[src/rtl/csr_axil_write_responder_pkg.sv]
// Shared types and constants for the CSR AXI-Lite write responder.
// Response codes, FSM states and CSR address field positions.
package csr_axil_pkg;

    localparam logic [2:0] BRESP_OKAY   = 3'd0;
    localparam logic [2:0] BRESP_SLVERR = 3'd2;

    // CSR address fields: 11:10 == 2'b11 marks read-only,
    // 9:8 is the lowest privilege allowed to access it.
    localparam int CSR_RO_HI   = 11;
    localparam int CSR_RO_LO   = 10;
    localparam int CSR_PRIV_HI = 9;
    localparam int CSR_PRIV_LO = 8;

    typedef enum logic [2:0] {
        IDLE,
        HAVE_ADDR,
        HAVE_DATA,
        CHECK,
        WRITE,
        RESP
    } state_e;

endpackage

[src/rtl/csr_axil_write_responder_if.sv]
// AXI-Lite write channel bundle (AW, W, B) between commit and the CSR file.
// master drives requests, slave answers with ready and the B response.
interface csr_axil_write_responder_if #(
    parameter int ADDR_WIDTH = 12,
    parameter int DATA_WIDTH = 32,
    parameter int RESP_WIDTH = 3
);
    logic [ADDR_WIDTH-1:0] awaddr;
    logic                  awvalid;
    logic                  awready;
    logic [DATA_WIDTH-1:0] wdata;
    logic                  wvalid;
    logic                  wready;
    logic [RESP_WIDTH-1:0] bresp;
    logic                  bvalid;
    logic                  bready;

    modport master (
        output awaddr, awvalid, wdata, wvalid, bready,
        input  awready, wready, bresp, bvalid
    );

    modport slave (
        input  awaddr, awvalid, wdata, wvalid, bready,
        output awready, wready, bresp, bvalid
    );
endinterface

[src/rtl/csr_axil_write_responder_access_check.sv]
// Combinational CSR access check: read-only, privilege and implemented.
// Takes only the address field bits that matter; shared with the read side.
module csr_access_check (
    input  logic [3:0] addr_hi,
    input  logic [1:0] priv_level,
    input  logic       hit,
    output logic       err
);
    logic ro;
    logic priv_low;

    // Reject on RO region, insufficient privilege, or unimplemented address
    always_comb begin
        ro       = (addr_hi[3:2] == 2'b11);
        priv_low = (addr_hi[1:0] > priv_level);
        err      = ro | priv_low | ~hit;
    end
endmodule

[src/rtl/csr_axil_write_responder.sv]
// AXI-Lite write responder in front of the CSR file write port.
// Collects AW and W in any order, checks access, writes, and returns B.
module csr_axil_write_responder
    import csr_axil_pkg::*;
#(
    parameter int ADDR_WIDTH = 12,
    parameter int DATA_WIDTH = 32,
    parameter int RESP_WIDTH = 3
) (
    input  logic                  clk,
    input  logic                  reset,
    csr_axil_write_responder_if.slave axil_csr,
    input  logic [1:0]            priv_level,
    output logic [ADDR_WIDTH-1:0] csr_lookup_addr,
    input  logic                  csr_lookup_hit,
    output logic [ADDR_WIDTH-1:0] csr_wr_addr,
    output logic [DATA_WIDTH-1:0] csr_wr_data,
    output logic                  csr_wr_en,
    input  logic                  csr_wr_ready
);
    state_e                state_q, state_d;
    logic [ADDR_WIDTH-1:0] addr_q, addr_d;
    logic [DATA_WIDTH-1:0] data_q, data_d;
    logic [RESP_WIDTH-1:0] resp_q, resp_d;
    logic                  wr_en_q, wr_en_d;
    logic                  bvalid_q, bvalid_d;
    logic                  aw_hs, w_hs;
    logic                  access_err;

    csr_access_check u_check (
        .addr_hi    (addr_q[CSR_RO_HI:CSR_PRIV_LO]),
        .priv_level (priv_level),
        .hit        (csr_lookup_hit),
        .err        (access_err)
    );

    // Ready decode; forced low while reset is held
    always_comb begin
        axil_csr.awready = ~reset &
            ((state_q == IDLE) | (state_q == HAVE_DATA));
        axil_csr.wready  = ~reset &
            ((state_q == IDLE) | (state_q == HAVE_ADDR));
    end

    // Next-state, buffer capture and registered output flags
    always_comb begin
        state_d = state_q;
        addr_d  = addr_q;
        data_d  = data_q;
        resp_d  = resp_q;
        aw_hs   = axil_csr.awvalid & axil_csr.awready;
        w_hs    = axil_csr.wvalid & axil_csr.wready;
        if (aw_hs) addr_d = axil_csr.awaddr;
        if (w_hs)  data_d = axil_csr.wdata;
        unique case (state_q)
            IDLE: begin
                if (aw_hs && w_hs) state_d = CHECK;
                else if (aw_hs)    state_d = HAVE_ADDR;
                else if (w_hs)     state_d = HAVE_DATA;
            end
            HAVE_ADDR: if (w_hs)  state_d = CHECK;
            HAVE_DATA: if (aw_hs) state_d = CHECK;
            CHECK: begin
                if (access_err) begin
                    resp_d  = RESP_WIDTH'(BRESP_SLVERR);
                    state_d = RESP;
                end else begin
                    resp_d  = RESP_WIDTH'(BRESP_OKAY);
                    state_d = WRITE;
                end
            end
            WRITE: if (csr_wr_ready) state_d = RESP;
            RESP:  if (axil_csr.bready) state_d = IDLE;
            default: state_d = IDLE;
        endcase
        wr_en_d  = (state_d == WRITE);
        bvalid_d = (state_d == RESP);
    end

    // State and output registers; reset drops any transaction in flight
    always_ff @(posedge clk or posedge reset) begin
        if (reset) begin
            state_q  <= IDLE;
            addr_q   <= '0;
            data_q   <= '0;
            resp_q   <= '0;
            wr_en_q  <= 1'b0;
            bvalid_q <= 1'b0;
        end else begin
            state_q  <= state_d;
            addr_q   <= addr_d;
            data_q   <= data_d;
            resp_q   <= resp_d;
            wr_en_q  <= wr_en_d;
            bvalid_q <= bvalid_d;
        end
    end

    // Output drive from registered state
    always_comb begin
        csr_lookup_addr = addr_q;
        csr_wr_addr     = addr_q;
        csr_wr_data     = data_q;
        csr_wr_en       = wr_en_q;
        axil_csr.bvalid = bvalid_q;
        axil_csr.bresp  = resp_q;
    end
endmodule
[src/flat_wrapper.sv]
// flat-port wrapper written by rule: the top's interface ports become plain ports
module csr_axil_write_responder_flat import csr_axil_pkg::*;
#(
    parameter int ADDR_WIDTH = 12,
    parameter int DATA_WIDTH = 32,
    parameter int RESP_WIDTH = 3
)
  (clk, reset, priv_level, csr_lookup_addr, csr_lookup_hit, csr_wr_addr, csr_wr_data, csr_wr_en, csr_wr_ready, axil_csr_awaddr, axil_csr_awvalid, axil_csr_wdata, axil_csr_wvalid, axil_csr_bready, axil_csr_awready, axil_csr_wready, axil_csr_bresp, axil_csr_bvalid);
  csr_axil_write_responder_if #(.ADDR_WIDTH(ADDR_WIDTH), .DATA_WIDTH(DATA_WIDTH), .RESP_WIDTH(RESP_WIDTH)) axil_csr_i ();
  input  logic clk;
  input  logic reset;
  input  logic [1:0] priv_level;
  output logic [ADDR_WIDTH-1:0] csr_lookup_addr;
  input  logic csr_lookup_hit;
  output logic [ADDR_WIDTH-1:0] csr_wr_addr;
  output logic [DATA_WIDTH-1:0] csr_wr_data;
  output logic csr_wr_en;
  input  logic csr_wr_ready;
  input wire logic [$bits(axil_csr_i.awaddr)-1:0] axil_csr_awaddr;
  input wire logic [$bits(axil_csr_i.awvalid)-1:0] axil_csr_awvalid;
  input wire logic [$bits(axil_csr_i.wdata)-1:0] axil_csr_wdata;
  input wire logic [$bits(axil_csr_i.wvalid)-1:0] axil_csr_wvalid;
  input wire logic [$bits(axil_csr_i.bready)-1:0] axil_csr_bready;
  output wire logic [$bits(axil_csr_i.awready)-1:0] axil_csr_awready;
  output wire logic [$bits(axil_csr_i.wready)-1:0] axil_csr_wready;
  output wire logic [$bits(axil_csr_i.bresp)-1:0] axil_csr_bresp;
  output wire logic [$bits(axil_csr_i.bvalid)-1:0] axil_csr_bvalid;
  assign axil_csr_i.awaddr = axil_csr_awaddr;
  assign axil_csr_i.awvalid = axil_csr_awvalid;
  assign axil_csr_i.wdata = axil_csr_wdata;
  assign axil_csr_i.wvalid = axil_csr_wvalid;
  assign axil_csr_i.bready = axil_csr_bready;
  assign axil_csr_awready = axil_csr_i.awready;
  assign axil_csr_wready = axil_csr_i.wready;
  assign axil_csr_bresp = axil_csr_i.bresp;
  assign axil_csr_bvalid = axil_csr_i.bvalid;
  csr_axil_write_responder #(.ADDR_WIDTH(ADDR_WIDTH), .DATA_WIDTH(DATA_WIDTH), .RESP_WIDTH(RESP_WIDTH)) u_core (.clk(clk), .reset(reset), .axil_csr(axil_csr_i), .priv_level(priv_level), .csr_lookup_addr(csr_lookup_addr), .csr_lookup_hit(csr_lookup_hit), .csr_wr_addr(csr_wr_addr), .csr_wr_data(csr_wr_data), .csr_wr_en(csr_wr_en), .csr_wr_ready(csr_wr_ready));
endmodule
[config.mk]
export PLATFORM = ihp-sg13g2
export DESIGN_NAME = csr_axil_write_responder_flat
export DESIGN_NICKNAME = d
export VERILOG_FILES = /design/src/rtl/csr_axil_write_responder_pkg.sv /design/src/rtl/csr_axil_write_responder_if.sv /design/src/rtl/csr_axil_write_responder_access_check.sv /design/src/rtl/csr_axil_write_responder.sv /design/src/flat_wrapper.sv
export SDC_FILE = /design/constraint.sdc
export NUM_CORES = 1
export LEC_CHECK = 0
export BUFFER_PORTS_ARGS = -buffer_cell sg13g2_buf_2
export CAP_MARGIN = 20
export CORE_ASPECT_RATIO = 0.7
export CORE_MARGIN = 20
export CORE_UTILIZATION = 46
export CTS_BUF_LIST = sg13g2_buf_16
export DETAILED_ROUTE_END_ITERATION = 10
export GPL_ROUTABILITY_DRIVEN = 0
export GPL_TIMING_DRIVEN = 0
export PLACE_DENSITY = 0.82
export SLEW_MARGIN = 5
export SYNTH_ARGS = -nofsm -noshare
export SYNTH_HDL_FRONTEND = slang
export SYNTH_SLANG_ARGS = --single-unit
[constraint.sdc]
create_clock -name clk -period 1.3 [get_ports clk]
set_input_delay 0.065 -clock clk [delete_from_list [all_inputs] [get_ports clk]]
set_output_delay 0.065 -clock clk [all_outputs]
set_load 0.02 [all_outputs]
==> results of run 1 <==
-- per-layer routing --
layer	share of wire [%]	track usage, %	vias up
Metal5	0	0	-
Metal4	0.56	0	0
Metal3	43	10.78	12
Metal2	56	18.37	688
Metal1	-	-	802
-- cells by family after synthesis --
family          after synthesis  share of synthesized area (%)
compound gates                8                          2.231
buf+inv                      21                          5.434
flops                        50                          65.50
mux                          44                          21.49
other cells                   1                         0.1941
simple gates                 20                          5.143
-- worst reg2reg max path: cells and delay by family, from the launching register on --
family | cells | stage delay [ns]
multiplexers | 1 | 0.19
flip-flops | 1 | 0.24
buffers and inverters | 2 | 0.30
AND/OR/NAND/NOR | 2 | 0.32
-- power by group through the flow --
stage	Clock, uW	Sequential (uW)	Combinational [uW]
CTS	1490	3440	2190
detailed placement	0	3440	2180
finish	1470	3430	2150
global route	1550	3500	2300
global placement	0	3410	2130
floorplan	0	3790	849
-- Yosys cell counts --
cell type	instances	share of area, %
mux2_2	3	1.6
nand2b_1	1	0.24
buf_8	3	1.9
a21o_1	1	0.34
nand3b_1	1	0.34
nand2_1	5	0.97
tielo	1	0.19
nor2b_1	4	0.97
buf_4	1	0.39
a22oi_1	1	0.29
inv_1	3	0.44
a221oi_1	1	0.39
dfrbpq_1	50	66
buf_1	14	2.7
nand4_1	1	0.29
mux2_1	41	20
nand2_2	2	0.58
nor2_1	2	0.39
o21ai_1	3	0.73
or2_1	2	0.49
a21oi_1	2	0.49
nor3_2	2	0.87
-- per-stage QoR --
stage	setup TNS (ns)	setup slack [ns]
after floorplan	0	0.1526
after detailed placement	0	0.1331
after CTS	0	0.1182
after global routing	0	0.06936
after global placement	-12.82	-0.2618
final	0	0.1296
-- how the worst max path moves through the flow --
stage | slack (ns) | cells after the start | endpoint | startpoint
2_1_floorplan | 0.15 | 1 | u_core.axil_csr.bresp[1] | reset
3_3_place_gp | -0.26 | 2 | u_core.csr_wr_data[2] | reset
3_5_place_dp | 0.13 | 5 | u_core.csr_wr_data[18] | u_core.state_q[2]
4_1_cts | 0.12 | 5 | u_core.csr_wr_data[18] | u_core.state_q[2]
5_1_grt | 0.07 | 5 | u_core.csr_wr_data[18] | u_core.state_q[2]
6_report | 0.13 | 5 | u_core.csr_wr_data[7] | u_core.state_q[2]
-- sequential cells by signal (all words and copies together), names as in the netlist --
register                flops
u_core.csr_wr_en            1
u_core.axil_csr.bvalid      1
u_core.csr_wr_data         32
u_core.state_q              3
u_core.axil_csr.bresp       1
u_core.csr_lookup_addr     12
-- cell type report --
type / instances / area [um2] / area share (%)
plain buffers: 18 / 186.9 / 3.526
tie cells: 2 / 14.52 / 0.2739
multi-input cells: 72 / 1080 / 20.37
flip-flops and latches: 50 / 2449 / 46.22
clock buffers: 9 / 408.2 / 7.703
clock inverters: 6 / 32.66 / 0.6162
repair buffers: 125 / 1112 / 20.99
inverters: 3 / 16.33 / 0.3081
==> impl_metrics.tcl, run 1 <==
set metrics [dict create \
    outcome "finished, final reports clean" \
    comb_power_share_pct 30.5 \
    antenna_cells 0 \
    clk_path_buf_depth 2 \
    synth_warnings 1 \
    placed_area_mm2 0.004859 \
    final_cell_mix "buf_2, dfrbpq_1, mux2_1" \
    p_int_uw 5205 \
    dr.pass1.iters 4 \
    grt_max_degree 9 \
    fill_cells 348 \
    power.leakage_uw 0.1994 \
    stdcell_area_mm2 0.005300 \
    min_period_over_period_pct 90.03 \
    antenna_found_initial 0 \
    ctsHoldBuffers 0 \
    fp-row-count 19 \
    cts_tree "built" \
    critPathArrivalTime_ns 1.21 \
    routedWlPerCell_um 30.31 \
    dr_wl_metal3_um 3746 \
    n_tap_cell 0 \
    grt_first_pass_wirelength_um 12770 \
    drc 0 \
    hold_depth 2 \
    fmax_mhz 854.4 \
    holdPathEnd "u_core.csr_wr_data[3]" \
    setup_viol 0 \
    cts_sinks 50 \
    route.metal4.wl_um 48 \
    crit_slowest_cell "dfrbpq_1" \
    peakVddDrop_uv 8732 \
    p_sw_share_pct 26.21 \
    fin_cells 285 \
    power.total_uw 7054 \
    path_cells "nor3_2 -> nand2_2 -> buf_8 -> buf_1 -> mux2_1" \
    grtUsageTotal_pct 7.073 \
    cts_setup_buffers 0 \
    io_buffer_count 113 \
    rsz0062_at_grt "no" \
    die_w_um 147.8 \
    synth_seq_area_share_pct 65.50 \
    ctsResizeCount 0 \
    grt_pass1_vias 1646 \
    io_pins 116 \
    fin_hold_ws_ns 0.09246 \
    p_clk_share_pct 20.9 \
    slew_viol_final 0 \
    hold_path_class "in2reg" \
    fanout_violations 0 \
    r2r-end "u_core.csr_wr_data[7]" \
    routed_wl_um 8637 \
    insertion_delay_ns 0.16 \
    grt_overflow 0 \
    critPathTopFamily "simple AND/OR/NAND/NOR gates" \
    syn_area_mm2 0.003739 \
    viasPerCell 5.270 \
    cts-buffers-inserted 9 \
    fin_skew_ns 0.005299 \
    final_util_pct 68.63 \
    cp-end-kind "register" \
    relSlewSlack_pct 90.46 \
    htreeDepth 3 \
    final_common_cell "buf_2" \
    max-cap-violations 0 \
    min_from "axil_csr_wdata[3]" \
    fin_crit_ns 1.170 \
    seqPwrFrac_pct 48.6 \
    critPathKind "reg2reg" \
    dieArea_mm2 0.01706 \
    ys_seq_elements 50 \
    hpwlAfterDp_um 7115 \
    core_mm2 0.007722 \
    path_buf_inv 2 \
    num_vias 1502 \
    hold_viol 0 \
    clk_pin_slew_ns 0.02 \
    syn_inst 144 \
    regToRegStartpoint "u_core.state_q[2]" \
    dp_cells 270 \
    worstMarginPinSlew_ns 0.2392 \
    p_per_area_mw_per_mm2 1331 \
    ant_nets 0 \
    drt-initial-drc-count 54 \
    yosys.cell_types.count 22 \
    p_switching_uw 1849 \
    drive_above_1_share_pct 46.67 \
    areaGrowthSynthToFinish_pct 41.73 \
    startpoint_type "register" \
    syn-mean-instance-area_um2 25.97 \
    rrSetupSlack_ns 0.13 \
    routedLengthmetal2_um 4843 \
    crit_path_max_fanout 8 \
    clockRootBuffer "buf_16" \
    crit_required_ns 1.34 \
    critPathMaxStageDelay_ns 0.24 \
    start_util_pct 48.43 \
    finalNetCount 334 \
    die_height_um 115.4 \
    ff2ff_path_depth 5 \
]
(Power assumes the default switching activity.)
==> run 2, diff against run 1 <==
--- a/config.mk
+++ b/config.mk
@@ -5,6 +5,7 @@
 export SDC_FILE = /design/constraint.sdc
 export NUM_CORES = 1
 export LEC_CHECK = 0
+export ABC_AREA = 1
 export BUFFER_PORTS_ARGS = -buffer_cell sg13g2_buf_2
 export CAP_MARGIN = 20
 export CORE_ASPECT_RATIO = 0.7
==> constraint.sdc (replaced) <==
create_clock -name clk -period 1.2 [get_ports clk]
set_input_delay 0.06 -clock clk [delete_from_list [all_inputs] [get_ports clk]]
set_output_delay 0.06 -clock clk [all_outputs]
set_load 0.02 [all_outputs]
==> impl_metrics.tcl, run 2 <==
set metrics [dict create \
    grtUsageTotal_pct 6.995 \
    fin_tns_setup_ns 0 \
    synthTopCellsByArea "dfrbpq_1, mux2_1, buf_1" \
    areaGrowthSynthToFinish_pct 42.87 \
    power.total_uw 7680 \
    multi_input_area_mm2 0.001036 \
    routedLengthmetal2_um 5075 \
    grt_pass1_vias 1660 \
    final_cell_mix "buf_2, dfrbpq_1, mux2_1" \
    cts_tree "built" \
    final_common_cell "buf_2" \
    setup_viol 0 \
    outcome "finished, final reports clean" \
    drc 0 \
    dieArea_mm2 0.01702 \
    cts_sinks 50 \
    fill_cells 350 \
    min_period_over_period_pct 92.44 \
    crit_path_max_fanout 8 \
    die_height_um 115.3 \
    yosys-top-cells-count "dfrbpq_1, mux2_1, buf_1" \
    htreeDepth 3 \
    synth_top_area_cell "dfrbpq_1" \
    fp-row-count 19 \
    viasPerCell 5.146 \
    syn_area_mm2 0.003729 \
    io_buffer_count 113 \
    rsz0062_at_grt "no" \
    power.leakage_uw 0.1937 \
    clockRootBuffer "buf_16" \
    die_w_um 147.6 \
    peakVddDrop_uv 9930 \
    grt_first_pass_wirelength_um 12920 \
    yosys.cell_types.count 18 \
    clk_pin_slew_ns 0.02 \
    core_mm2 0.007688 \
    drive_above_1_share_pct 44.75 \
    routedWlPerCell_um 30.06 \
    cp-end-kind "register" \
    n_tap_cell 0 \
    critPathKind "reg2reg" \
    synth_top_area_share_pct 65.69 \
    fanout_violations 0 \
    io_pins 116 \
    fin_crit_ns 1.109 \
    start_util_pct 48.50 \
    grt_overflow 0 \
    ant_nets 0 \
    synth_seq_area_share_pct 65.69 \
    synth_warnings 1 \
    critPathArrivalTime_ns 1.15 \
    syn_inst 149 \
    largest_reg_flops 32 \
    dr.pass1.iters 4 \
    hold_path_class "in2reg" \
    yosysMostFrequentCell "dfrbpq_1" \
    antenna_found_initial 0 \
    worstMarginPinSlew_ns 0.2373 \
    fmax_mhz 901.5 \
    synth_ff_type "dfrbpq_1" \
    routed_wl_um 8868 \
    dr_wl_metal3_um 3788 \
    startpoint_type "register" \
    hold_viol 0 \
    p_per_area_mw_per_mm2 1442 \
    relSlewSlack_pct 90.54 \
    num_vias 1518 \
    ctsHoldBuffers 0 \
    crit_required_ns 1.24 \
    cts-buffers-inserted 9 \
    seq_area_mm2 0.002449 \
    max-cap-violations 0 \
    fin_skew_ns 0.003006 \
    clk_path_buf_depth 2 \
    hpwlAfterDp_um 7112 \
    insertion_delay_ns 0.16 \
    drt-initial-drc-count 47 \
    ys_seq_elements 50 \
    route.metal4.wl_um 3 \
    grt_max_degree 9 \
    finalNetCount 344 \
    syn-mean-instance-area_um2 25.02 \
    slew_viol_final 0 \
    antenna_cells 0 \
]
run 2: per-layer routing:
| metal | GRT usage (%) | vias up | part of all wire [%] |
|---|---|---|---|
| Metal2 | 18.09 | 702 | 57 |
| Metal5 | 0 | - | 0 |
| Metal4 | 0 | 0 | 0.034 |
| Metal1 | - | 814 | - |
| Metal3 | 10.72 | 2 | 43 |
run 2: cell type report:
cell class,count,area share [%]
Buffer,18,3.508
Clock inverter,6,0.6131
Multi-Input combinational cell,71,19.45
Sequential cell,50,45.98
Tie cell,2,0.2725
Inverter,9,0.9196
Clock buffer,9,7.663
Timing Repair Buffer,130,21.59
run 2: where the power goes:
| group | total (uW) | switching [uW] | internal [uW] |
|---|---|---|---|
| Combinational | 2370 | 1230 | 1150 |
| Clock | 1590 | 488 | 1100 |
| Sequential | 3720 | 332 | 3380 |
| Total | 7680 | 2050 | 5630 |
run 2: kinds of logic (layout without fill, tap and decap cells):
family / after synthesis / in the layout / synth area share [%]
AOI/OAI and AO/OA: 3 / 3 / 0.7299
buffers and inverters: 27 / 172 / 6.326
DFF: 50 / 50 / 65.69
muxes: 44 / 44 / 21.56
other: 1 / 2 / 0.1946
and+or+nand+nor: 24 / 24 / 5.499
run 2: critical path, cell delays in order, from the launching register on:
cell and delay, ns:
dfrbpq_1 0.21, nor3_2 0.15, nand2_2 0.15, buf_8 0.12, buf_1 0.18, mux2_1 0.18
run 2: stage by stage:
stage	hold WS [ns]	utilization (%)	instance area [um2]	std cells	setup WS (ns)
after floorplan	0.1620	-	3736	150	0.05758
after global placement	0.2519	61.93	4761	263	-0.3656
after detailed placement	0.2527	63.06	4848	275	-0.03229
after CTS	0.08164	68.80	5289	290	0.001953
after global routing	0.07764	69.29	5327	295	0.003689
final	0.09111	69.29	5327	295	0.09076
run 2: what timing repair did:
action	CTS	global route
setup buffers	0	5
gates resized for setup	0	1
pin swaps	1	2
gates cloned	0	0
setup endpoints to repair	1	30
run 2: worst paths after layout:
| check | start | end | slack [ns] | depth (start not counted) |
|---|---|---|---|---|
| worst min-delay path | axil_csr_wdata[6] | u_core.csr_wr_data[6] | 0.09 | 2 |
| worst max-delay path | u_core.state_q[1] | u_core.csr_wr_data[17] | 0.09 | 5 |
| worst min register to register | u_core.axil_csr.bresp[1] | u_core.axil_csr.bresp[1] | 0.31 | 2 |
| max in group asynchronous | reset | u_core.csr_wr_data[11] | 0.13 | 6 |
| min in group asynchronous | reset | u_core.csr_lookup_addr[7] | 0.26 | 3 |
| worst max register to register | u_core.state_q[1] | u_core.csr_wr_data[17] | 0.09 | 5 |
==> run 3, diff against run 2 <==
==> constraint.sdc (replaced) <==
create_clock -name clk -period 1.16 [get_ports clk]
set_input_delay 0.058 -clock clk [delete_from_list [all_inputs] [get_ports clk]]
set_output_delay 0.058 -clock clk [all_outputs]
set_load 0.02 [all_outputs]
==> impl_metrics.tcl, run 3 (synthesis gave the netlist of run 2 again) <==
set metrics [dict create \
    fin_crit_ns 1.082 \
    dieArea_mm2 0.01702 \
    routedWlPerCell_um 29.86 \
    seq_area_mm2 0.002449 \
    final_cell_mix "buf_2, dfrbpq_1, mux2_1" \
    min_from "axil_csr_wdata[6]" \
    stdcell_area_mm2 0.005365 \
    regToRegStartpoint "u_core.state_q[1]" \
    outcome "finished, final reports clean" \
    fanout_violations 0 \
    crit_path_max_fanout 8 \
    drive_above_1_share_pct 44.82 \
    grt_max_degree 9 \
    peakVddDrop_uv 11620 \
    place_ws_ns -0.07029 \
    clockRootBuffer "buf_16" \
    antenna_cells 0 \
    antenna_found_initial 0 \
    startpoint_type "register" \
    grt_overflow 0 \
    viasPerCell 5.144 \
    io_buffer_count 113 \
    crit_slowest_cell "dfrbpq_1" \
    hpwlAfterDp_um 7112 \
    grt_pass1_vias 1669 \
    rsz0062_at_grt "no" \
    setup_ws_ns 0.07850 \
    setup_viol 0 \
    ant_nets 0 \
    htreeDepth 3 \
    hold_path_class "in2reg" \
    fill_cells 350 \
    max-cap-violations 0 \
    ff2ff_path_depth 6 \
    start_util_pct 48.50 \
    clk_pin_slew_ns 0.02 \
    areaGrowthSynthToFinish_pct 43.89 \
    placed_area_mm2 0.004848 \
    fmax_mhz 924.6 \
    crit_required_ns 1.20 \
    grt_first_pass_wirelength_um 12980 \
    rrSetupSlack_ns 0.08 \
    die_height_um 115.3 \
    grtUsageTotal_pct 7.018 \
    dr.pass1.iters 4 \
    fin_skew_ns 0.003109 \
    path_cells "nor3_2 -> nand2_2 -> buf_1 -> buf_8 -> buf_1 -> mux2_1" \
    hold_depth 2 \
    hold_viol 0 \
    path_buf_inv 3 \
    drt-initial-drc-count 50 \
    cts-buffers-inserted 9 \
    power.leakage_uw 0.1917 \
    slew_viol_final 0 \
    cp-end-kind "register" \
    insertion_delay_ns 0.16 \
    relSlewSlack_pct 90.71 \
    worstMarginPinSlew_ns 0.2330 \
    final_common_cell "buf_2" \
    r2r-end "u_core.csr_wr_data[2]" \
    routed_wl_um 8927 \
    cts_sinks 50 \
    core_mm2 0.007688 \
    p_per_area_mw_per_mm2 1484 \
    n_tap_cell 0 \
    ctsHoldBuffers 0 \
    min_period_over_period_pct 93.23 \
    drc 0 \
    die_w_um 147.6 \
    num_vias 1538 \
    multi_input_area_mm2 0.001036 \
    critPathKind "reg2reg" \
    finalNetCount 348 \
    critPathArrivalTime_ns 1.12 \
    largest_reg_flops 32 \
    io_pins 116 \
    final_util_pct 69.79 \
    cts_tree "built" \
    critPathTopFamily "buffers and inverters" \
    critPathMaxStageDelay_ns 0.21 \
    holdPathEnd "u_core.csr_wr_data[6]" \
    clk_path_buf_depth 2 \
    fp-row-count 19 \
    cp_common_cell "buf_1" \
]
## run 3: cell count changes in the layout (fill, tap and decap cells not counted), sizes merged
cell	delta
buf	+4
## run 3: cell type report
class | instances | area share (%)
Clock inverter | 6 | 0.6087
Clock buffer | 9 | 7.609
Buffer | 18 | 3.483
Multi-Input combinational cell | 71 | 19.31
Inverter | 9 | 0.9131
Timing Repair Buffer | 134 | 22.15
Tie cell | 2 | 0.2705
Sequential cell | 50 | 45.65
## run 3: repair_timing
item,in CTS,in global routing
pin swaps,1,2
gates resized for setup,0,2
setup buffers,3,6
setup endpoints to repair,15,31
hold endpoints to repair,0,0
## run 3: metrics by stage
stage / hold WS [ns] / TNS (ns) / cells / total power [uW]
floorplan: 0.1580 / 0 / 150 / 5187
global placement: 0.2499 / -19.53 / 263 / 6216
detailed placement: 0.2507 / -0.5571 / 275 / 6294
CTS: 0.07964 / 0 / 293 / 7999
global route: 0.07569 / 0 / 299 / 8265
finish: 0.08929 / 0 / 299 / 7961
## run 3: how the worst max path moves through the flow
stage                                 start                        to  slack, ns  cells after the start
after floorplan                       reset  u_core.axil_csr.bresp[1]       0.02                      1
after global placement                reset    u_core.csr_wr_data[23]      -0.40                      2
after detailed placement              reset    u_core.csr_wr_data[12]      -0.07                      6
after CTS                 u_core.state_q[1]     u_core.csr_wr_data[5]      0.003                      5
after global routing      u_core.state_q[1]    u_core.csr_wr_data[22]      0.002                      6
final                     u_core.state_q[1]     u_core.csr_wr_data[2]       0.08                      6
## run 3: power by group
part | switching, uW | internal, uW | total (uW)
Combinational | 1270 | 1200 | 2470
Clock | 504 | 1140 | 1650
Sequential | 344 | 3500 | 3840
Total | 2120 | 5840 | 7960
## run 3: layer usage
metal | GRT usage, % | routed length, um | up-vias
Metal3 | 10.76 | 3813 | 2
Metal1 | - | - | 822
Metal2 | 18.14 | 5109 | 714
Metal4 | 0 | 3 | 0
Metal5 | 0 | 0 | -
